==> src/rtl/speed_test_pkt_gen.sv <==
// Synthetic Ethernet frame source for the speed tester TX path: header, sequence
// number and incrementing payload on a byte-wide AXI-Stream, with gap pacing and counters.
module speed_test_pkt_gen #(
  parameter int          USER_WIDTH = 1,
  parameter logic [15:0] ETHERTYPE  = 16'h88B5
) (
  input  logic                  clk,
  input  logic                  rst_n,
  input  logic                  enable,
  input  logic [10:0]           frame_len,
  input  logic [15:0]           gap_cycles,
  input  logic [31:0]           frame_limit,
  input  logic [47:0]           dst_mac,
  input  logic [47:0]           src_mac,
  input  logic                  clear,
  output logic [7:0]            m_axis_tdata,
  output logic                  m_axis_tvalid,
  input  logic                  m_axis_tready,
  output logic                  m_axis_tlast,
  output logic [USER_WIDTH-1:0] m_axis_tuser,
  output logic                  busy,
  output logic [31:0]           tx_frames,
  output logic [47:0]           tx_bytes
);

  typedef enum logic [1:0] {S_IDLE, S_SEND, S_GAP} state_t;

  state_t      state, state_nxt;
  logic        start, last_hs, can_start, rearm;
  logic [10:0] idx, idx_d, idx_inc, len, len_clamp;
  logic [47:0] dst_q, src_q;
  logic [31:0] seq_q, run_count, run_base, run_eff, tx_frames_nxt;
  logic [15:0] gap_cnt;
  logic        tvalid_d, tlast_d;
  logic [7:0]  tdata_d;

  function automatic logic [7:0] byte_at(input logic [10:0] i, input logic [47:0] d,
                                         input logic [47:0] s, input logic [31:0] sq);
    logic [7:0] b;
    case (i)
      11'd0:   b = d[47:40];
      11'd1:   b = d[39:32];
      11'd2:   b = d[31:24];
      11'd3:   b = d[23:16];
      11'd4:   b = d[15:8];
      11'd5:   b = d[7:0];
      11'd6:   b = s[47:40];
      11'd7:   b = s[39:32];
      11'd8:   b = s[31:24];
      11'd9:   b = s[23:16];
      11'd10:  b = s[15:8];
      11'd11:  b = s[7:0];
      11'd12:  b = ETHERTYPE[15:8];
      11'd13:  b = ETHERTYPE[7:0];
      11'd14:  b = sq[31:24];
      11'd15:  b = sq[23:16];
      11'd16:  b = sq[15:8];
      11'd17:  b = sq[7:0];
      default: b = i[7:0] - 8'd18;  // payload counts from zero, wraps mod 256
    endcase
    return b;
  endfunction

  always_comb begin
    len_clamp = frame_len;
    if (frame_len < 11'd60)        len_clamp = 11'd60;
    else if (frame_len > 11'd1514) len_clamp = 11'd1514;
  end

  assign last_hs       = (state == S_SEND) & m_axis_tvalid & m_axis_tready & m_axis_tlast;
  assign idx_inc       = idx + 11'd1;
  assign run_base      = run_count + {31'd0, last_hs};
  // A run restarts when enable was seen low in IDLE, so an exhausted limit re-arms.
  assign run_eff       = (state == S_IDLE && rearm) ? 32'd0 : run_base;
  assign can_start     = enable && (frame_limit == 32'd0 || run_eff < frame_limit);
  assign tx_frames_nxt = clear ? 32'd0 : tx_frames + {31'd0, last_hs};
  assign m_axis_tuser  = '0;

  always_ff @(posedge clk or negedge rst_n)
    if (!rst_n) state <= S_IDLE;
    else        state <= state_nxt;

  always_comb begin
    state_nxt = state;
    start     = 1'b0;
    case (state)
      S_IDLE: if (can_start) begin state_nxt = S_SEND; start = 1'b1; end
      S_SEND: if (last_hs) begin
        if (gap_cycles != 16'd0) state_nxt = S_GAP;
        else if (can_start)      start = 1'b1;
        else                     state_nxt = S_IDLE;
      end
      S_GAP: if (gap_cnt <= 16'd1) begin
        if (can_start) begin state_nxt = S_SEND; start = 1'b1; end
        else           state_nxt = S_IDLE;
      end
      default: state_nxt = S_IDLE;
    endcase
  end

  // Next values of the registered stream outputs; byte 0 comes straight from the
  // live dst_mac so it is valid the cycle after the start decision.
  always_comb begin
    tvalid_d = m_axis_tvalid;
    tdata_d  = m_axis_tdata;
    tlast_d  = m_axis_tlast;
    idx_d    = idx;
    if (start) begin
      tvalid_d = 1'b1;
      tdata_d  = dst_mac[47:40];
      tlast_d  = 1'b0;
      idx_d    = 11'd0;
    end else if (last_hs) begin
      tvalid_d = 1'b0;
      tdata_d  = 8'd0;
      tlast_d  = 1'b0;
    end else if (state == S_SEND && m_axis_tvalid && m_axis_tready) begin
      idx_d    = idx_inc;
      tdata_d  = byte_at(idx_inc, dst_q, src_q, seq_q);
      tlast_d  = (idx_inc == len - 11'd1);
    end
  end

  always_ff @(posedge clk or negedge rst_n) begin
    if (!rst_n) begin
      m_axis_tvalid <= 1'b0;
      m_axis_tdata  <= 8'd0;
      m_axis_tlast  <= 1'b0;
      busy          <= 1'b0;
      idx           <= 11'd0;
      len           <= 11'd60;
      dst_q         <= 48'd0;
      src_q         <= 48'd0;
      seq_q         <= 32'd0;
      gap_cnt       <= 16'd0;
      run_count     <= 32'd0;
      rearm         <= 1'b0;
      tx_frames     <= 32'd0;
      tx_bytes      <= 48'd0;
    end else begin
      m_axis_tvalid <= tvalid_d;
      m_axis_tdata  <= tdata_d;
      m_axis_tlast  <= tlast_d;
      busy          <= (state_nxt != S_IDLE);
      idx           <= idx_d;
      rearm         <= (state == S_IDLE) && !enable;
      run_count     <= start ? run_eff : run_base;
      if (start) begin
        len   <= len_clamp;
        dst_q <= dst_mac;
        src_q <= src_mac;
        seq_q <= tx_frames_nxt;
      end
      if (last_hs)              gap_cnt <= gap_cycles;
      else if (state == S_GAP)  gap_cnt <= gap_cnt - 16'd1;
      tx_frames <= tx_frames_nxt;
      if (clear)        tx_bytes <= 48'd0;
      else if (last_hs) tx_bytes <= tx_bytes + {37'd0, len};
    end
  end

endmodule

==> config.mk <==
export PLATFORM = asap7
export DESIGN_NAME = speed_test_pkt_gen
export DESIGN_NICKNAME = d
export VERILOG_FILES = /design/src/rtl/speed_test_pkt_gen.sv
export SDC_FILE = /design/constraint.sdc
export NUM_CORES = 1
export LEC_CHECK = 0
export BUFFER_PORTS_ARGS = -buffer_cell BUFx4_ASAP7_75t_R
export CORE_ASPECT_RATIO = 1.1
export CORE_MARGIN = 1
export CORE_UTILIZATION = 40
export CORNER = BC
export CTS_CLUSTER_SIZE = 25
export DETAILED_ROUTE_END_ITERATION = 6
export PLACE_DENSITY = 0.65
export SLEW_MARGIN = 30
export SYNTH_ARGS = -nofsm -noshare
export SYNTH_HDL_FRONTEND = slang
export SYNTH_SLANG_ARGS = --single-unit
==> constraint.sdc <==
# times in ps, capacitances in fF
create_clock -name clk -period 527 [get_ports clk]
set_clock_uncertainty 5 [all_clocks]
set_input_delay 26.35 -clock clk [delete_from_list [all_inputs] [get_ports clk]]
set_output_delay 26.35 -clock clk [all_outputs]
set_load 0.5 [all_outputs]
# Yosys cells after proc, flatten, opt, wreduce, memory -nomap -nowiden
# Index checks and enable logic that the tools add are counted.
[op_classes]
n_addsub = 7
n_reduce_logical = 18
n_lt_le_gt_ge = 4
n_mux = 33
n_bitwise = 3
eq_ne = 21
[op_table]
columns = ["operator", "count"]
rows = [
  ["$pmux W8 S18", 1],
  ["$mux W32", 3],
  ["$mux W48", 2],
  ["$eq A11 B4 Y1 const B", 8],
  ["$add A32 B1 Y32", 2],
  ["$mux W11", 5],
  ["$add A48 B11 Y48", 1],
  ["$eq A11 B3 Y1 const B", 4],
  ["$logic_not A32 Y1", 1],
  ["$lt A32 B32 Y1", 1],
  ["$mux W16", 2],
  ["$mux W8", 3],
  ["$eq A11 B2 Y1 const B", 2],
  ["$eq A11 B5 Y1 const B", 2],
  ["$le A16 B1 Y1 const B", 1],
  ["$reduce_bool A16 Y1", 1],
  ["$sub A16 B1 Y16 const B", 1],
  ["$add A11 B1 Y11 const B", 1],
  ["$eq A11 B1 Y1 const B", 1],
  ["$eq A11 B11 Y1", 1],
  ["$gt A11 B11 Y1 const B", 1],
  ["$logic_not A11 Y1", 1],
  ["$lt A11 B6 Y1 const B", 1],
  ["$sub A11 B1 Y11 const B", 1],
  ["other kinds (16)", 39],
]
[word_totals]
reg_bits = 292

# Longest topological paths before layout
# Gate-level depths: netlist (run 1).
[depth]
ltp_word = 15
ltp_mapped = 16
mapped_depth_nobuf = 13

# Least setup slack after synthesis (run 1)
# No wires, ideal clock.
[synth_path]
path_type = "reg-to-reg"
start = "register run_count[1]"
end = "register run_count[13]"
t_arrival_ps = 426.8
required_time_ps = 507.2
slack_ps = 80.4
stages_incl_launch_ff = 17
cell_sequence = "DFFASRHQNx1 > OR4x1 > BUFx3 > OR2x2 > BUFx3 > OR5x1 > XOR2x2 > AO33x2 > OR5x1 > NOR3x1 > AO221x1 > BUFx2 > AOI221x1 > NAND2x1 > BUFx3 > BUFx2 > OA211x2"
[synth_via]
elab_chain_len = 10
elab_cells_between_ends = 11
[synth_rtl]
columns = ["item", "line", "text"]
rows = [
  ["from (decl)", "32", "logic [31:0] seq_q, run_count, run_base, run_eff, tx_frames_nxt;"],
  ["from (signal assigned)", "147", "run_count <= start ? run_eff : run_base;"],
  ["$add A32 B1 Y32 *", "72", "assign run_base = run_count + {31'd0, last_hs};"],
  ["$mux W32", "74", "assign run_eff = (state == S_IDLE && rearm) ? 32'd0 : run_base;"],
  ["$lt A32 B32 Y1", "75", "assign can_start = enable && (frame_limit == 32'd0 || run_eff < frame_limit);"],
  ["$logic_or A1 B1 Y1", "75", ""],
  ["$logic_and A1 B1 Y1", "75", ""],
  ["$mux W1", "87, 90, 94", ""],
  ["$mux W1", "89", "if (gap_cycles != 16'd0) state_nxt = S_GAP;"],
  ["$mux W1", "88", "S_SEND: if (last_hs) begin"],
  ["$pmux W1 S3", "86", "case (state)"],
  ["$mux W32 *", "147", ""],
]
# Every way passes the cells marked *; elsewhere a longest branch is shown, timed or not.
# A chain may end at the register's enable or synchronous reset.

# Worst setup path after layout (run 1)
[layout_path]
start = "register run_count[1]"
end = "register dst_q[17]"
[layout_via]
elab_chain_len = 9
elab_cells_between_ends = 10
[layout_rtl]
columns = ["item", "line", "text"]
rows = [
  ["$add A32 B1 Y32 *", "72", ""],
  ["$mux W32 *", "74", ""],
  ["$lt A32 B32 Y1 *", "75", ""],
  ["$logic_or A1 B1 Y1 *", "75", ""],
  ["$logic_and A1 B1 Y1 *", "75", ""],
  ["$mux W1 *", "87, 90, 94", ""],
  ["$mux W1", "89", ""],
  ["$mux W1", "88", ""],
  ["$pmux W1 S3 *", "86", ""],
  ["to (signal assigned)", "150", "dst_q <= dst_mac;"],
  ["to (decl)", "31", "logic [47:0] dst_q, src_q;"],
]
# Marked as above.

==> out/results.ini, run 1 <==
[yosys]
synth_seq_area_share_pct = 40.9
synthAdderAreaFrac_pct = 0.753
synth_top_area_share_pct = 40.9
ys_ff_latch = 292
yosys.area_share.simple_pct = 23.4
yosys.area.top_type = DFFASRHQNx1
synth_xor_area_share_pct = 5.51
yosysWarnings = 1
yosys.cell_types.count = 54
synth_cells = 1985
async_reset_ff_share_pct = 100
syn_avg_cell_area_sq_um = 0.137
synth_area_sq_um = 271
synth_area_leaders = DFFASRHQNx1 41%, AO21x1 6.1%, AND3x1 6.1%, INVx1 4.9%, XNOR2x2 4.9%
synth_flop_cell = DFFASRHQNx1
synth-compound-area-share_pct = 21.3
synth_comb_area_leader = simple AND/OR/NAND/NOR gates

[floorplanning]
initial_utilization_pct = 40.5
dieHeight_microns = 29.3
die_w_microns = 26.8
core_region_area_sq_um = 669
io_pins = 252
dieArea_sq_um = 786
rows = 100

[pwr]
ir_drop_mv = 3.79
leakage_nw = 195
swShare_pct = 29.9
pwr-share-comb_pct = 16.7
pwr-share-seq_pct = 36.0
p_clk_share_pct = 47.3
power.density_nw_per_um2 = 4300
power_mw = 1.47
cellInternalPower_mw = 1.03
p_sw_uw = 441

[final_layout]
drive_above_1_share_pct = 36.8
mostFrequentLayoutCells = 328 x BUFx2, 300 x INVx1, 292 x DFFASRHQNx1, 292 x TIEHIx1, 249 x BUFx4
antenna_cells = 0
fillers = 3323
mostFrequentLayoutCell = BUFx2
area_delta_synth_final_pct = 26.3
fin_nets = 2948
final_util_pct = 51.1

[sta]
fin_crit_ps = 600
rsz0062_at_grt = no
finalSetupViolCount = 104
worst_slew_pin_slew_ps = 372
final_max_slew_viol_count = 51
hold_viol_final = 0
setup_ws_ps = -72.7
slew_headroom_pct = -16.2
max_freq_ghz = 1.67
finalCritPeriodShare_pct = 114

[drt]
finalWirelength_microns = 7340
drc = 0
antenna_left = 0
wl_per_cell_microns = 2.45
vias_per_cell = 7.60
via_count = 22782
drt_first_iter_violations = 616
first_pass_iters = 4

[clock_network]
cts_sinks = 292
cts_buffers = 18
cts_tree = done
root_buffer = BUFx8
clk_pin_slew_worst_paths_ps = 15
htreeDepth = 1
clk_latency_ps = 70
cts_resized = 0
clock_path_buffers = 3

[worst_setup_path]
critical_path_required_ps = 584
start_kind = register
worstSetupEndpointType = register
path_max_fanout = 128
arrival_ps = 657
path_class = reg -> reg

[placement]
globalplace.congestion = 0.601
port_buffers = 250
hpwl_microns = 5340

[grt]
overflow = 0
grt_usage_pct = 10.8
grt_max_degree = 129
grt_pass1_vias = 20490
grt_pass1_wl_microns = 11200

[status]
violations = max-slew violations, negative setup slack
status = finished with violations

[hold_path]
hold_class = in -> reg

[job]
cap_violations = 0

## layout make-up
cell class | count | area (sq um) | share of cell area, %
tie | 293 | 12.8 | 3.75
timing repair buffer | 611 | 53.7 | 15.7
multi-input combinational | 1270 | 138 | 40.3
clock buffer | 28 | 7.25 | 2.12
sequential | 292 | 111 | 32.4
inverter | 301 | 13.2 | 3.85
clock inverter | 4 | 0.627 | 0.183
tap | 200 | 5.83 | 1.70
## per-layer routing
metal	global-route usage, %	up-vias	share of wire (%)	wire (microns)
M5	2.59	2	3.7	273
M7	0	-	0.041	3
M6	0	2	0	0
M1	-	8277	-	-
M2	25.8	12623	36	2640
M3	22.5	1675	50	3660
M4	1.87	203	10	769
## power by group through the flow
stage          clock, mW  combinational, mW  sequential (mW)
2_1_floorplan          0              0.113            0.538
3_3_place_gp           0              0.188            0.541
3_5_place_dp           0              0.189            0.542
4_1_cts            0.704              0.239            0.530
5_1_grt            0.727              0.256            0.529
6_report           0.697              0.245            0.529
## state kept, by name (all words and copies together) (netlist names), 2 cells and up
register      flops
gap_cnt          16
len              11
src_q            48
state             2
tx_frames        32
m_axis_tdata      8
dst_q            48
seq_q            32
run_count        32
tx_bytes         48
idx              11
## what timing repair did
item,in CTS,in global routing
hold buffers,323,4
endpoints found under the setup margin,0,50
hold endpoints to repair,204,4
setup buffers,0,1
## critical path, cell delays in order, from the launching register on
cell,delay (ps)
DFFASRHQNx1,56
OR4x1,44
OR2x2,41
OR5x1,40
XOR2x2,24
AO33x2,31
OR5x1,34
NOR3x1,16
AO221x1,38
AOI221x1,21
BUFx6f,20
BUFx24,21
AO21x1,54
OA21x2,14
BUFx2,13
## cell usage after synthesis, types with 8 or more instances
library cell	count
AO21x1	190
DFFASRHQNx1	292
OR3x1	90
OAI21x1	43
AO221x1	19
AND2x2	62
NOR3x1	12
XOR2x2	10
INVx1	301
AO32x1	12
XNOR2x2	82
OA31x2	15
NOR2x1	61
BUFx2	109
OA211x2	23
OR4x1	72
AND5x1	17
AO22x1	8
MAJx2	14
OAI22x1	25
AND4x1	23
OR2x2	32
NAND2x1	47
OR5x1	45
OA22x2	33
AND3x1	189
OA21x2	75
AOI21x1	18
AO31x2	9
BUFx3	8
## metrics by stage
stage / hold slack (ps) / cell area (sq um) / setup TNS, ps / setup slack (ps) / std cells
global placement: 22.8 / 310 / 0 / 32.4 / 2637
finish: 3.54 / 342 / -4903 / -72.7 / 2999
CTS: 0.0331 / 341 / 0 / 13.9 / 2992
detailed placement: 22.3 / 310 / 0 / 26.4 / 2637
floorplan: -4.44 / 284 / 0 / 80.4 / 2276
global route: 0.113 / 342 / 0 / 5.45 / 2999
## path summary, 6_finish.rpt
check | slack (ps) | startpoint | depth (start not counted) | endpoint
worst max register to register | -73 | run_count[1] | 14 | dst_q[17]
worst min register to register | 44 | dst_q[13] | 2 | dst_q[13]
min in group asynchronous | 4 | rst_n | 5 | len[10]
worst max-delay path | -73 | run_count[1] | 14 | dst_q[17]
max in group asynchronous | 372 | rst_n | 7 | src_q[37]
worst min-delay path | 4 | src_mac[3] | 5 | src_q[3]
## logic make-up (layout without fill, tap and decap cells)
family	after synthesis	after routing
fa+ha+maj	15	15
flops	292	292
other cells	2	293
xor+xnor	93	93
simple gates	667	667
compound gates	495	495
buf+inv	421	944
(Power assumes the default switching activity.)
==> inputs of run 2 (changes only) <==
--- a/config.mk
+++ b/config.mk
@@ -5,14 +5,15 @@
 export SDC_FILE = /design/constraint.sdc
 export NUM_CORES = 1
 export LEC_CHECK = 0
+export ABC_AREA = 1
 export BUFFER_PORTS_ARGS = -buffer_cell BUFx4_ASAP7_75t_R
 export CORE_ASPECT_RATIO = 1.1
 export CORE_MARGIN = 1
-export CORE_UTILIZATION = 40
+export CORE_UTILIZATION = 50
 export CORNER = BC
 export CTS_CLUSTER_SIZE = 25
 export DETAILED_ROUTE_END_ITERATION = 6
-export PLACE_DENSITY = 0.65
+export PLACE_DENSITY = 0.76
 export SLEW_MARGIN = 30
 export SYNTH_ARGS = -nofsm -noshare
 export SYNTH_HDL_FRONTEND = slang
==> out/results.ini, run 2 <==
[final_layout]
largestRegisters = dst_q x48, src_q x48, tx_bytes x48
fin_area_sq_um = 366  ; +6.8%
area_delta_synth_final_pct = 25.3
fin_nets = 3147  ; +6.8%
antenna_cells = 0  ; unchanged
fin_cells = 3183  ; +6.1%
mostFrequentLayoutCells = 354 x BUFx2, 292 x DFFASRHQNx1, 292 x TIEHIx1
drive_above_1_share_pct = 31.7  ; -5.1 points
fillers = 2855  ; -14%
area.sequential_sq_um = 111  ; unchanged
mostFrequentLayoutCell = BUFx2
multi_input_area_sq_um = 162  ; +17%

[grt]
overflow = 0  ; unchanged
grt_max_degree = 86  ; -33%
grt_pass1_wl_microns = 11300  ; +1.2%
grt_usage_pct = 12.9  ; +2.0 points
grt_pass1_vias = 21383  ; +4.4%

[worst_setup_path]
start_kind = register
critPathLaunch = m_axis_tlast
reg2regPathDepth = 19  ; +5
path_max_fanout = 40  ; -69%
path_class = reg -> reg
crit_end = src_q[44]
r2r-start = m_axis_tlast
ff2ff_setup_slack_ps = 25  ; +97 ps
critical_path_required_ps = 574  ; -9 ps
worstSetupEndpointType = register
r2r-end = src_q[44]
arrival_ps = 550  ; -107 ps

[drt]
drc = 0  ; unchanged
antenna_left = 0  ; unchanged
wl_per_cell_microns = 2.32  ; -5.4%
wl_m4_microns = 776  ; +0.91%
vias_per_cell = 7.21  ; -5.1%
via_count = 22941  ; +0.70%
finalWirelength_microns = 7370  ; +0.35%
first_pass_iters = 4  ; unchanged
drt_first_iter_violations = 420  ; -32%
m2Wirelength_microns = 2360  ; -11%
m3_length_microns = 4030  ; +10%

[yosys]
synth_area_leaders = DFFASRHQNx1 38%, OAI21x1 8.8%, NAND2x1 8.5%, NOR2x1 5.5%, NAND3x1 4.6%
synth_area_sq_um = 292  ; +7.7%
synth_cells = 2120  ; +6.8%
synth_top_area_share_pct = 37.9  ; -2.9 points
syn_avg_cell_area_sq_um = 0.138  ; +0.85%
yosysWarnings = 1  ; unchanged
synth.most_common_cell = DFFASRHQNx1
yosys.cell_types.count = 43  ; -20%
synth_flop_cell = DFFASRHQNx1
synth_seq_area_share_pct = 37.9  ; -2.9 points
yosys.area.top_type = DFFASRHQNx1
ys_ff_latch = 292  ; unchanged
async_reset_ff_share_pct = 100  ; unchanged
synthTopCellsByCount = 292 x DFFASRHQNx1, 284 x NAND2x1, 270 x INVx1, 219 x OAI21x1, 182 x NOR2x1

[sta]
hold_viol_final = 0  ; unchanged
max_freq_ghz = 1.99  ; +19%
setup_ws_ps = 24.8  ; +97.4 ps
setup_tns_ps = 0  ; +4903 ps
finalSetupViolCount = 0  ; -100%
slew_headroom_pct = 29.3  ; +46 points
final_max_slew_viol_count = 0  ; -100%
rsz0062_at_grt = no
finalCritPeriodShare_pct = 95.3  ; -18 points
fin_crit_ps = 502  ; -97.4 ps
worst_slew_pin_slew_ps = 226  ; -146 ps

[placement]
port_buffers = 250  ; unchanged
dp_worst_setup_slack_ps = 46.3  ; +20.0 ps
dpl.cell_count = 2800  ; +6.2%
hpwl_microns = 5370  ; +0.55%
place_area_sq_um = 332  ; +7.2%
globalplace.congestion = 0.602  ; +0.25%

[job]
cap_violations = 0  ; unchanged

[clock_network]
root_buffer = BUFx8
clock_path_buffers = 3  ; unchanged
cts_buffers = 18  ; unchanged
clk_latency_ps = 69  ; about the same
htreeDepth = 1  ; unchanged
cts_sinks = 292  ; unchanged
clk_pin_slew_worst_paths_ps = 14  ; about the same
cts_tree = done

[pwr]
p_sw_mw = 1.58  ; +260%
ir_drop_mv = 4.99  ; +32%
power.density_nw_per_um2 = 10200  ; +140%
swShare_pct = 42.4  ; +12 points
cellInternalPower_mw = 2.15  ; +110%
pwr-share-comb_pct = 46.2  ; +30 points
p_clk_share_pct = 17.7  ; -30 points
leakage_nw = 206  ; +5.5%
pwr-share-seq_pct = 36.2  ; +0.2 points
power_mw = 3.73  ; +150%

[floorplanning]
rows = 93  ; -7.0%
io_pins = 252  ; unchanged
dieHeight_microns = 27.3  ; -6.7%
initial_utilization_pct = 50.5  ; +10 points
core_region_area_sq_um = 578  ; -14%
die_w_microns = 25.0  ; -6.6%
dieArea_sq_um = 684  ; -13%

[status]
status = finished clean

[hold_path]
worstHoldStart = dst_mac[44]
hold_class = in -> reg

run 2: cell types whose count changed after synthesis, moves of 66 or more:
cell     change
NAND2x1    +237
OAI21x1    +176
AO21x1     -132
NAND3x1     +78
OR3x1       -89
XNOR2x2     -66
NOR2x1     +121
BUFx2       -69
run 2: cell families after synthesis:
| logic type | Yosys count | share of synthesized area (%) |
|---|---|---|
| simple gates | 886 | 30.7 |
| compound gates | 498 | 19.9 |
| buf+inv | 351 | 6.47 |
| flops | 292 | 37.9 |
| xor+xnor | 87 | 4.78 |
| fa+ha+maj | 4 | 0.205 |
| other cells | 2 | 0.0300 |
run 2: routing by layer:
layer | vias to the layer above | GRT usage (%) | share of wire [%]
M3 | 1598 | 29.6 | 55
M4 | 194 | 2.53 | 11
M6 | 0 | 0 | 0
M1 | 8463 | - | -
M7 | - | 0 | 0
M2 | 12686 | 27.7 | 32
M5 | 0 | 2.20 | 2.8
run 2: repair_timing:
action,CTS,global route
resized for setup,0,0
setup buffers,0,0
hold buffers,349,1
hold endpoints to repair,265,1
run 2: final cells by class:
type | instances | area share [%]
Clock buffer | 24 | 1.68
Tie cell | 293 | 3.51
Sequential cell | 292 | 30.3
Clock inverter | 7 | 0.379
Timing Repair Buffer | 631 | 15.0
Inverter | 275 | 3.32
Multi-Input combinational cell | 1475 | 44.4
Tap cell | 186 | 1.48
run 2: power groups by stage:
| stage | registers [mW] | clock network, mW | logic [mW] |
|---|---|---|---|
| after floorplan | 1.29 | 0 | 1.43 |
| after global placement | 1.35 | 0 | 1.62 |
| after detailed placement | 1.36 | 0 | 1.65 |
| after CTS | 1.34 | 0.661 | 1.70 |
| after global routing | 1.36 | 0.684 | 1.78 |
| final | 1.35 | 0.658 | 1.72 |
run 2: worst min path at each step:
| stage | depth (start not counted) | end |
|---|---|---|
| 5_1_grt | 5 | dst_q[44] |
| 3_3_place_gp | 1 | dst_q[4] |
| 2_1_floorplan | 0 | len[2] |
| 6_report | 5 | dst_q[44] |
| 4_1_cts | 5 | len[10] |
| 3_5_place_dp | 1 | dst_q[41] |
run 2: critical path, cell delays in order, from the launching register on:
cell and delay [ps]:
DFFASRHQNx1 65, INVx4 20, NAND3x2 24, NOR3x2 22, NAND3x2 26, NOR3x2 20
NAND3x2 20, XOR2x2 37, NAND3x1 14, NAND2x1 22, NOR3x1 18, NOR2x1 12
NAND2x1 9, OAI21x1 15, NAND3x1 10, OAI21x1 28, BUFx3 56, NAND2x1 14
BUFx2 20, OAI21x1 5
run 2: through the flow:
| stage | utilization, % | hold WS (ps) |
|---|---|---|
| 2_1_floorplan | - | -4.44 |
| 3_3_place_gp | 57.5 | 32.6 |
| 3_5_place_dp | 57.5 | 33.0 |
| 4_1_cts | 63.2 | 0.0987 |
| 5_1_grt | 63.3 | 1.26 |
| 6_report | 63.3 | 1.99 |
